### src/rtl/timer_bus_arbiter_pkg.sv
// Shared constants for the timer bus arbiter: timer register map, FSM
// state encoding and the one-hot grant encoding seen on gnt.
package timer_bus_arbiter_pkg;

  localparam logic [1:0] TMR_CTRL   = 2'b00;
  localparam logic [1:0] TMR_PRESET = 2'b01;
  localparam logic [1:0] TMR_COUNT  = 2'b10;

  typedef enum logic [1:0] {
    ST_IDLE = 2'b00,
    ST_XFER = 2'b01,
    ST_DONE = 2'b10
  } state_t;

  localparam logic [1:0] GNT_NONE = 2'b00;
  localparam logic [1:0] GNT_M0   = 2'b01;
  localparam logic [1:0] GNT_M1   = 2'b10;

  // owner index (0 = M0, 1 = M1) to the one-hot {M1,M0} grant vector
  function automatic logic [1:0] gnt_onehot(input logic owner);
    return owner ? GNT_M1 : GNT_M0;
  endfunction

endpackage

### src/rtl/timer_bus_arbiter_if.sv
// Bus bundle between the two masters, the arbiter and the timer register port.
// stb is a request level held until ack; ack is a one-cycle completion pulse.
interface timer_bus_arbiter_if #(parameter int DW = 32);
  import timer_bus_arbiter_pkg::*;

  logic          m0_stb;
  logic          m0_we;
  logic [1:0]    m0_addr;
  logic [DW-1:0] m0_wdata;
  logic [DW-1:0] m0_rdata;
  logic          m0_ack;

  logic          m1_stb;
  logic          m1_we;
  logic [1:0]    m1_addr;
  logic [DW-1:0] m1_wdata;
  logic [DW-1:0] m1_rdata;
  logic          m1_ack;

  logic [1:0]    t_addr;
  logic          t_we;
  logic [DW-1:0] t_wdata;
  logic [DW-1:0] t_rdata;

  logic [1:0]    gnt;
  state_t        dbg_state;

  // Environment side: both masters plus the timer's read-data return
  modport master (
    output m0_stb, m0_we, m0_addr, m0_wdata,
    output m1_stb, m1_we, m1_addr, m1_wdata,
    output t_rdata,
    input  m0_rdata, m0_ack, m1_rdata, m1_ack,
    input  t_addr, t_we, t_wdata, gnt, dbg_state
  );

  modport slave (
    input  m0_stb, m0_we, m0_addr, m0_wdata,
    input  m1_stb, m1_we, m1_addr, m1_wdata,
    input  t_rdata,
    output m0_rdata, m0_ack, m1_rdata, m1_ack,
    output t_addr, t_we, t_wdata, gnt, dbg_state
  );

endinterface

### src/rtl/timer_bus_arbiter_rr_arb2.sv
// Two-requester picker: round-robin when RR_EN=1, M0-first otherwise.
// The pointer only moves when a contested request is actually taken.
module timer_bus_arbiter_rr_arb2 #(
  parameter bit RR_EN = 1'b1
) (
  input  logic       clk,
  input  logic       rst_n,
  input  logic [1:0] req,
  input  logic       take,
  output logic [1:0] grant
);

  logic ptr;  // 0: M0 wins the next contest, 1: M1 wins it

  always_comb begin
    grant = 2'b00;
    case (req)
      2'b01:   grant = 2'b01;
      2'b10:   grant = 2'b10;
      2'b11:   grant = (RR_EN && ptr) ? 2'b10 : 2'b01;
      default: grant = 2'b00;
    endcase
  end

  always_ff @(posedge clk or negedge rst_n) begin
    if (!rst_n) begin
      ptr <= 1'b0;
    end else if (RR_EN && take && (req == 2'b11)) begin
      ptr <= ~ptr;
    end
  end

endmodule

### src/rtl/timer_bus_arbiter.sv
// Shares the timer register port between two masters; every access is a
// committed IDLE -> XFER -> DONE sequence with registered read data.
module timer_bus_arbiter
  import timer_bus_arbiter_pkg::*;
#(
  parameter bit RR_EN = 1'b1,
  parameter int DW    = 32
) (
  input  logic                clk,
  input  logic                rst_n,
  timer_bus_arbiter_if.slave  bus
);

  state_t        state;
  state_t        state_nx;
  logic [1:0]    req;
  logic [1:0]    pick;
  logic          take;
  logic          owner;
  logic          lat_we;
  logic [1:0]    lat_addr;
  logic [DW-1:0] lat_data;
  logic [DW-1:0] m0_rdata_q;
  logic [DW-1:0] m1_rdata_q;

  assign req  = {bus.m1_stb, bus.m0_stb};
  assign take = (state == ST_IDLE) && (req != 2'b00);

  timer_bus_arbiter_rr_arb2 #(.RR_EN(RR_EN)) u_arb (
    .clk   (clk),
    .rst_n (rst_n),
    .req   (req),
    .take  (take),
    .grant (pick)
  );

  always_ff @(posedge clk or negedge rst_n) begin
    if (!rst_n) begin
      state <= ST_IDLE;
    end else begin
      state <= state_nx;
    end
  end

  // Once XFER is entered the access always runs to DONE, stb is not re-checked
  always_comb begin
    state_nx = state;
    case (state)
      ST_IDLE: if (take) state_nx = ST_XFER;
      ST_XFER: state_nx = ST_DONE;
      ST_DONE: state_nx = ST_IDLE;
      default: state_nx = ST_IDLE;
    endcase
  end

  always_ff @(posedge clk or negedge rst_n) begin
    if (!rst_n) begin
      owner      <= 1'b0;
      lat_we     <= 1'b0;
      lat_addr   <= 2'b00;
      lat_data   <= '0;
      m0_rdata_q <= '0;
      m1_rdata_q <= '0;
    end else begin
      if (take) begin
        owner    <= pick[1];
        lat_we   <= pick[1] ? bus.m1_we    : bus.m0_we;
        lat_addr <= pick[1] ? bus.m1_addr  : bus.m0_addr;
        lat_data <= pick[1] ? bus.m1_wdata : bus.m0_wdata;
      end
      if ((state == ST_XFER) && !lat_we) begin
        if (owner) begin
          m1_rdata_q <= bus.t_rdata;
        end else begin
          m0_rdata_q <= bus.t_rdata;
        end
      end
    end
  end

  // t_we is decoded from state so an async reset drops it immediately
  always_comb begin
    bus.t_addr    = lat_addr;
    bus.t_wdata   = lat_data;
    bus.t_we      = (state == ST_XFER) && lat_we;
    bus.gnt       = (state == ST_IDLE) ? GNT_NONE : gnt_onehot(owner);
    bus.m0_ack    = (state == ST_DONE) && !owner;
    bus.m1_ack    = (state == ST_DONE) && owner;
    bus.m0_rdata  = m0_rdata_q;
    bus.m1_rdata  = m1_rdata_q;
    bus.dbg_state = state;
  end

endmodule

### src/flat_wrapper.sv
// flat-port wrapper written by rule: the top's interface ports become plain ports
module timer_bus_arbiter_flat import timer_bus_arbiter_pkg::*;
#(
  parameter bit RR_EN = 1'b1,
  parameter int DW    = 32
)
  (clk, rst_n, bus_m0_stb, bus_m0_we, bus_m0_addr, bus_m0_wdata, bus_m1_stb, bus_m1_we, bus_m1_addr, bus_m1_wdata, bus_t_rdata, bus_m0_rdata, bus_m0_ack, bus_m1_rdata, bus_m1_ack, bus_t_addr, bus_t_we, bus_t_wdata, bus_gnt, bus_dbg_state);
  timer_bus_arbiter_if #(.DW(DW)) bus_i ();
  input  logic clk;
  input  logic rst_n;
  input wire logic [$bits(bus_i.m0_stb)-1:0] bus_m0_stb;
  input wire logic [$bits(bus_i.m0_we)-1:0] bus_m0_we;
  input wire logic [$bits(bus_i.m0_addr)-1:0] bus_m0_addr;
  input wire logic [$bits(bus_i.m0_wdata)-1:0] bus_m0_wdata;
  input wire logic [$bits(bus_i.m1_stb)-1:0] bus_m1_stb;
  input wire logic [$bits(bus_i.m1_we)-1:0] bus_m1_we;
  input wire logic [$bits(bus_i.m1_addr)-1:0] bus_m1_addr;
  input wire logic [$bits(bus_i.m1_wdata)-1:0] bus_m1_wdata;
  input wire logic [$bits(bus_i.t_rdata)-1:0] bus_t_rdata;
  output wire logic [$bits(bus_i.m0_rdata)-1:0] bus_m0_rdata;
  output wire logic [$bits(bus_i.m0_ack)-1:0] bus_m0_ack;
  output wire logic [$bits(bus_i.m1_rdata)-1:0] bus_m1_rdata;
  output wire logic [$bits(bus_i.m1_ack)-1:0] bus_m1_ack;
  output wire logic [$bits(bus_i.t_addr)-1:0] bus_t_addr;
  output wire logic [$bits(bus_i.t_we)-1:0] bus_t_we;
  output wire logic [$bits(bus_i.t_wdata)-1:0] bus_t_wdata;
  output wire logic [$bits(bus_i.gnt)-1:0] bus_gnt;
  output wire logic [$bits(bus_i.dbg_state)-1:0] bus_dbg_state;
  assign bus_i.m0_stb = bus_m0_stb;
  assign bus_i.m0_we = bus_m0_we;
  assign bus_i.m0_addr = bus_m0_addr;
  assign bus_i.m0_wdata = bus_m0_wdata;
  assign bus_i.m1_stb = bus_m1_stb;
  assign bus_i.m1_we = bus_m1_we;
  assign bus_i.m1_addr = bus_m1_addr;
  assign bus_i.m1_wdata = bus_m1_wdata;
  assign bus_i.t_rdata = bus_t_rdata;
  assign bus_m0_rdata = bus_i.m0_rdata;
  assign bus_m0_ack = bus_i.m0_ack;
  assign bus_m1_rdata = bus_i.m1_rdata;
  assign bus_m1_ack = bus_i.m1_ack;
  assign bus_t_addr = bus_i.t_addr;
  assign bus_t_we = bus_i.t_we;
  assign bus_t_wdata = bus_i.t_wdata;
  assign bus_gnt = bus_i.gnt;
  assign bus_dbg_state = bus_i.dbg_state;
  timer_bus_arbiter #(.RR_EN(RR_EN), .DW(DW)) u_core (.clk(clk), .rst_n(rst_n), .bus(bus_i));
endmodule
### config.mk
export PLATFORM = asap7
export DESIGN_NAME = timer_bus_arbiter_flat
export DESIGN_NICKNAME = d
export VERILOG_FILES = /design/src/rtl/timer_bus_arbiter_pkg.sv /design/src/rtl/timer_bus_arbiter_if.sv /design/src/rtl/timer_bus_arbiter_rr_arb2.sv /design/src/rtl/timer_bus_arbiter.sv /design/src/flat_wrapper.sv
export SDC_FILE = /design/constraint.sdc
export NUM_CORES = 1
export LEC_CHECK = 0
export BUFFER_PORTS_ARGS = -buffer_cell BUFx2_ASAP7_75t_R
export CAP_MARGIN = 20
export CORE_ASPECT_RATIO = 1.1
export CORE_MARGIN = 2
export CORE_UTILIZATION = 30
export CORNER = WC
export CTS_CLUSTER_SIZE = 24
export DETAILED_ROUTE_END_ITERATION = 16
export MAX_ROUTING_LAYER = M5
export PLACE_DENSITY_LB_ADDON = 0.1
export RECOVER_POWER = 100
export SYNTH_ARGS = -nofsm -noshare
export SYNTH_HDL_FRONTEND = slang
export SYNTH_SLANG_ARGS = --single-unit
### constraint.sdc
# times in ps, capacitances in fF
create_clock -name clk -period 660 [get_ports clk]
set_input_delay 66 -clock clk [delete_from_list [all_inputs] [get_ports clk]]
set_output_delay 66 -clock clk [all_outputs]
set_load 0.5 [all_outputs]
==> results of run 1 <==
==> cell type report <==
type | instances | area (sq um) | area share [%]
multi-input cells | 283 | 29.4 | 29.2
repair buffers | 224 | 16.4 | 16.3
tie cells | 103 | 4.51 | 4.48
well taps | 124 | 3.62 | 3.59
clock inverters | 3 | 0.233 | 0.232
clock buffers | 12 | 1.24 | 1.23
inverters | 139 | 6.18 | 6.15
flip-flops and latches | 103 | 39.0 | 38.8
==> cell usage in the layout, fill, tap and decap left out, types with 3 or more instances in the layout <==
cell         Yosys  final
AND2x2           2      3
AOI22x1         35     35
AND3x1           4      4
OA21x2          35     35
INVx1          136    136
AND5x1          64     64
DFFASRHQNx1    103    103
TIEHIx1          1    103
BUFx2           39    223
BUFx3            7      3
BUFx4            0      9
AO21x1          96     96
NAND2x1         36     36
==> worst paths after layout <==
path / to / slack, ps
worst max-delay path: u_core.owner / 104
worst min-delay path: u_core.bus.t_wdata[2] / 8
worst max register to register: u_core.owner / 104
worst min register to register: u_core.bus.t_wdata[27] / 82
max in group asynchronous: u_core.bus.m0_rdata[19] / 259
min in group asynchronous: u_core.bus.m1_rdata[14] / 44
==> registers in the layout (all words and copies together), names as in the netlist <==
register,count
u_core.lat_we,1
u_core.bus.t_addr,2
u_core.bus.m0_rdata,32
u_core.u_arb.ptr,1
u_core.owner,1
u_core.bus.t_wdata,32
u_core.bus.dbg_state,2
u_core.bus.m1_rdata,32
==> metrics by stage <==
| step | instances | total power, uW | setup WS [ps] | hold slack [ps] | utilization (%) |
|---|---|---|---|---|---|
| after CTS | 990 | 731 | 147 | 3.22 | 39.0 |
| after global placement | 974 | 655 | 160 | 83.2 | 38.4 |
| after global routing | 991 | 757 | 84.8 | 0.379 | 38.9 |
| final | 991 | 719 | 104 | 8.11 | 38.9 |
| after floorplan | 683 | 548 | 309 | 37.8 | - |
| after detailed placement | 974 | 657 | 156 | 82.8 | 38.4 |
==> logic make-up after synthesis <==
family / Yosys count / share of synthesized area [%]
AOI/OAI and AO/OA: 171 / 22.2
and+or+nand+nor: 111 / 14.7
buffers and inverters: 194 / 13.9
DFF: 103 / 49.1
other: 1 / 0.0550
xor gates and xnor gates: 1 / 0.202
==> routing by layer <==
layer / track usage, % / up-vias / part of all wire, %
M7: - / - / 0
M6: - / 0 / 0
M5: 2.71 / 0 / 5.8
M4: 4.55 / 107 / 14
M3: 12.5 / 418 / 43
M2: 14.3 / 3493 / 37
M1: - / 2419 / -
==> worst max-delay path: stages, from the launching register on <==
cell	delay, ps
DFFASRHQNx1	128
AND2x2	65
OAI21x1	67
BUFx2	172
AO32x1	82
==> synth_stat cells (all sizes together) <==
cell	instances	area, sq um
TIEHI	1	0.0437
NAND2	36	3.15
DFFASRHQN	103	39.0
BUF	55	4.86
OR4	2	0.204
AND3	4	0.350
AOI22	35	5.10
AO32	1	0.117
OAI21	1	0.117
AND2	3	0.321
AOI21	1	0.117
OA21	35	3.57
AND5	64	7.46
NOR2	2	0.175
AO21	98	8.60
INV	139	6.18
XNOR2	1	0.160
==> timing repair <==
| action | CTS | global route |
|---|---|---|
| hold buffers | 1 | 1 |
| gates resized for setup | 0 | 0 |
| setup buffers | 0 | 0 |
| hold endpoints to repair | 24 | 1 |
==> power groups by stage <==
stage | registers, uW | clock network (uW) | logic (uW)
detailed placement | 280 | 0 | 377
floorplan | 277 | 0 | 271
CTS | 276 | 76.8 | 378
global placement | 281 | 0 | 374
finish | 276 | 74.5 | 369
global route | 280 | 81.3 | 396
==> results.json, run 1 <==
{
  "min_path_cells": 4,
  "ys_ff_latch": 103,
  "viasPerCell": 6.50,
  "cts_buffer_depth": 2,
  "vias": 6437,
  "fp.dieH_um": 21.1,
  "m3_wirelength_mm": 1.02,
  "p_seq_share_pct": 38.3,
  "drive_above_1_share_pct": 32.6,
  "worst_ep_required_time_ps": 732,
  "die_area_sq_um": 412,
  "post_dp_cell_area_sq_um": 99.2,
  "worstHoldStart": "bus_m0_wdata[2]",
  "setup_viol_count_final": 0,
  "arrival_ps": 628,
  "p_clk_share_pct": 10.4,
  "row_count": 62,
  "start_kind": "flop",
  "cts.sinks": 103,
  "rr_startpoint": "u_core.bus.dbg_state[0]",
  "relSlewSlack_pct": -29.2,
  "synthDistinctLibCells": 25,
  "cts_buffers": 9,
  "synth_area_per_cell_sq_um": 0.137,
  "rr_worst_depth": 4,
  "drcViolationCount": 0,
  "power_frac_comb_pct": 51.3,
  "fin_nets": 969,
  "cts_tree": "done",
  "fin_crit_ps": 556,
  "final_area_sq_um": 101,
  "place.gp.congestion": 0.588,
  "tightest_slew_ps": 414,
  "status": "finished with violations",
  "start_util_pct": 30.8,
  "grt_usage_pct": 8.96,
  "p_switching_uw": 279,
  "clk_pin_slew_ps": 45,
  "fin_crit_sh_pct": 84.3,
  "synth_area_sq_um": 79.6,
  "dr.first_iter.drc_count": 114,
  "criticalPathCategory": "flop to flop",
  "end_kind": "flop",
  "cap_violations": 0,
  "p_per_area_nw_per_um2": 7150,
  "crit_start": "u_core.bus.dbg_state[0]",
  "place_hpwl_mm": 1.75,
  "finClkSkew_ps": 5.84,
  "intPower_uw": 440,
  "peakVddDrop_uv": 2150,
  "routed_wl_mm": 2.39,
  "grt_overflow": 0,
  "cts-root-buf": "BUFx4",
  "fmax_ghz": 1.80,
  "postSynthCellCount": 581,
  "critPathMaxFanout": 27,
  "wl_m4_um": 332,
  "ys_seq_area_share_pct": 49.1,
  "grt_max_degree": 66,
  "syn2layout_area_growth_pct": 26.4,
  "fp.dieW_um": 19.5,
  "coreArea_sq_um": 259,
  "grt_pass1_wl_mm": 3.55,
  "switching_share_pct": 38.7,
  "rsz0062_at_grt": "false",
  "portBuffers": 210,
  "wire_per_inst_um": 2.41,
  "clk_latency_ps": 96,
  "n_antenna_cell": 0,
  "m2_length_um": 897,
  "min_path_type": "input pin to flop",
  "hold_viol": 0,
  "yosys_warnings": 1,
  "violations": "max-slew violations",
  "tns_ps": 0,
  "slew_violations": 106,
  "h-tree-depth": 3,
  "num_io_pins": 211,
  "power_leakage_uw": 0.862,
  "dr.pass1.iters": 4,
  "ant_nets": 0,
  "grt_pass1_vias": 6126,
  "fillers": 1388
}
Power figures use the tool's default switching activity.
==> inputs of run 2 (changes only) <==
==> constraint.sdc (replaced) <==
# times in ps, capacitances in fF
create_clock -name clk -period 570 [get_ports clk]
set_input_delay 57 -clock clk [delete_from_list [all_inputs] [get_ports clk]]
set_output_delay 57 -clock clk [all_outputs]
set_load 0.5 [all_outputs]
==> results.json, run 2 (same netlist as run 1, synthesis figures left out) <==
{
  "fp.dieW_um": 19.5,
  "cts.sinks": 103,
  "grt_pass1_vias": 6401,
  "cts_buffers": 9,
  "grt_max_degree": 66,
  "critPathMaxFanout": 19,
  "hold_viol": 0,
  "num_io_pins": 211,
  "place.gp.congestion": 0.565,
  "start_util_pct": 30.8,
  "tightest_slew_ps": 399,
  "final_cell_mix": "BUFx2, INVx1, DFFASRHQNx1, TIEHIx1, AO21x1",
  "final_common_cell": "BUFx2",
  "rr_worst_depth": 5,
  "routed_wl_mm": 2.38,
  "fmax_ghz": 1.95,
  "tns_ps": 0,
  "path_depth": 4,
  "violations": "max-slew violations",
  "setup_viol_count_final": 0,
  "cts_resized": 0,
  "fin_cells": 1038,
  "drcViolationCount": 0,
  "total_power_uw": 858,
  "fin_crit_ps": 514,
  "h-tree-depth": 3,
  "worst_ep_required_time_ps": 513,
  "path_buf_inv": 3,
  "rr_startpoint": "u_core.bus.dbg_state[0]",
  "finClkSkew_ps": 6.34,
  "arrival_ps": 457,
  "peakVddDrop_uv": 2830,
  "place_hpwl_mm": 1.74,
  "criticalPathCategory": "flop to output port",
  "dp_cells": 975,
  "r2r_setup_slack_ps": 62,
  "slew_violations": 131,
  "dr.first_iter.drc_count": 186,
  "wire_per_inst_um": 2.29,
  "pre_cts_ws_ps": 155,
  "grt_usage_pct": 8.98,
  "status": "finished with violations",
  "cts_buffer_depth": 2,
  "crit_family": "buffers and inverters",
  "fin_nets": 1015,
  "clk_latency_ps": 100,
  "min_path_type": "input pin to flop",
  "dr.pass1.iters": 4,
  "drive_above_1_share_pct": 35.9,
  "cts_tree": "done",
  "relSlewSlack_pct": -24.7,
  "die_area_sq_um": 412,
  "crit_path_top_delay_cell": "DFFASRHQNx1",
  "start_kind": "flop",
  "row_count": 62,
  "min_path_cells": 4,
  "cts-root-buf": "BUFx4",
  "crit_start": "u_core.owner",
  "timing.final.ws_setup_ps": 56.4,
  "viasPerCell": 6.40,
  "grt_overflow": 0,
  "end_kind": "output port",
  "critPathMaxStageDelay_ps": 113,
  "worstPathCellList": "INVx2, BUFx2, AND3x1, BUFx2",
  "syn2layout_area_growth_pct": 31.5,
  "fp.dieH_um": 21.1,
  "p_per_area_nw_per_um2": 8200,
  "n_antenna_cell": 0,
  "portBuffers": 210,
  "cap_violations": 0,
  "critical_path.endpoint": "bus_m1_ack",
  "cts_setup_buffers": 0,
  "grt_pass1_wl_mm": 3.59,
  "clk_pin_slew_ps": 46,
  "path_common_cell": "BUFx2",
  "fin_crit_sh_pct": 90.1,
  "power_leakage_uw": 0.917,
  "ant_nets": 0,
  "vias": 6647,
  "r2r_end": "u_core.bus.t_wdata[28]",
  "coreArea_sq_um": 259,
  "rsz0062_at_grt": "false"
}
[run 2: how the worst min path moves through the flow]
stage	start	slack (ps)	to
after floorplan	rst_n	29	u_core.bus.dbg_state[0]
after global placement	u_core.bus.t_wdata[30]	83	u_core.bus.t_wdata[30]
after detailed placement	u_core.bus.t_wdata[1]	84	u_core.bus.t_wdata[1]
after CTS	bus_m1_wdata[23]	1	u_core.bus.t_wdata[23]
after global routing	bus_m1_addr[0]	0.5	u_core.bus.t_addr[0]
final	bus_m1_wdata[9]	7	u_core.bus.t_wdata[9]
[run 2: tightest hold or removal path, cell delays in order]
cell,delay [ps]
BUFx2,23
NAND2x1,12
OA21x2,29
AOI22x1,14
[run 2: what timing repair did]
| item | CTS | global route |
|---|---|---|
| hold buffers | 36 | 11 |
| endpoints found under the setup margin | 0 | 0 |
| endpoints found under the hold margin | 72 | 11 |
[run 2: metrics by stage]
step | hold slack [ps] | util [%] | area [sq um]
2_1_floorplan | 28.8 | - | 84.0
3_3_place_gp | 83.3 | 38.5 | 99.4
3_5_place_dp | 83.6 | 38.5 | 99.4
4_1_cts | 1.19 | 40.3 | 104
5_1_grt | 0.504 | 40.5 | 105
6_report | 6.57 | 40.5 | 105
[run 2: final cells by class]
| type | count | area (sq um) |
|---|---|---|
| clock buffer | 12 | 1.53 |
| tap | 124 | 3.62 |
| sequential | 103 | 39.0 |
| timing repair buffer | 270 | 19.8 |
| inverter | 139 | 6.09 |
| clock inverter | 4 | 0.598 |
| tie | 103 | 4.51 |
| multi-input combinational | 283 | 29.4 |
| fill | 1376 | 154 |
[run 2: metal layers]
layer / vias up / part of all wire (%) / routed length [um] / track usage (%)
M1: 2512 / - / - / -
M4: 120 / 13 / 299 / 3.99
M6: 0 / 0 / 0 / -
M7: - / 0 / 0 / -
M3: 401 / 42 / 995 / 12.4
M2: 3614 / 39 / 930 / 14.8
M5: 0 / 6.5 / 155 / 3.00
[run 2: power by group]
group	internal (uW)	leakage, uW	switching (uW)
combinational	208	0.639	228
sequential	280	0.244	38.5
clock	43.1	0.0341	59.7
total	531	0.917	326
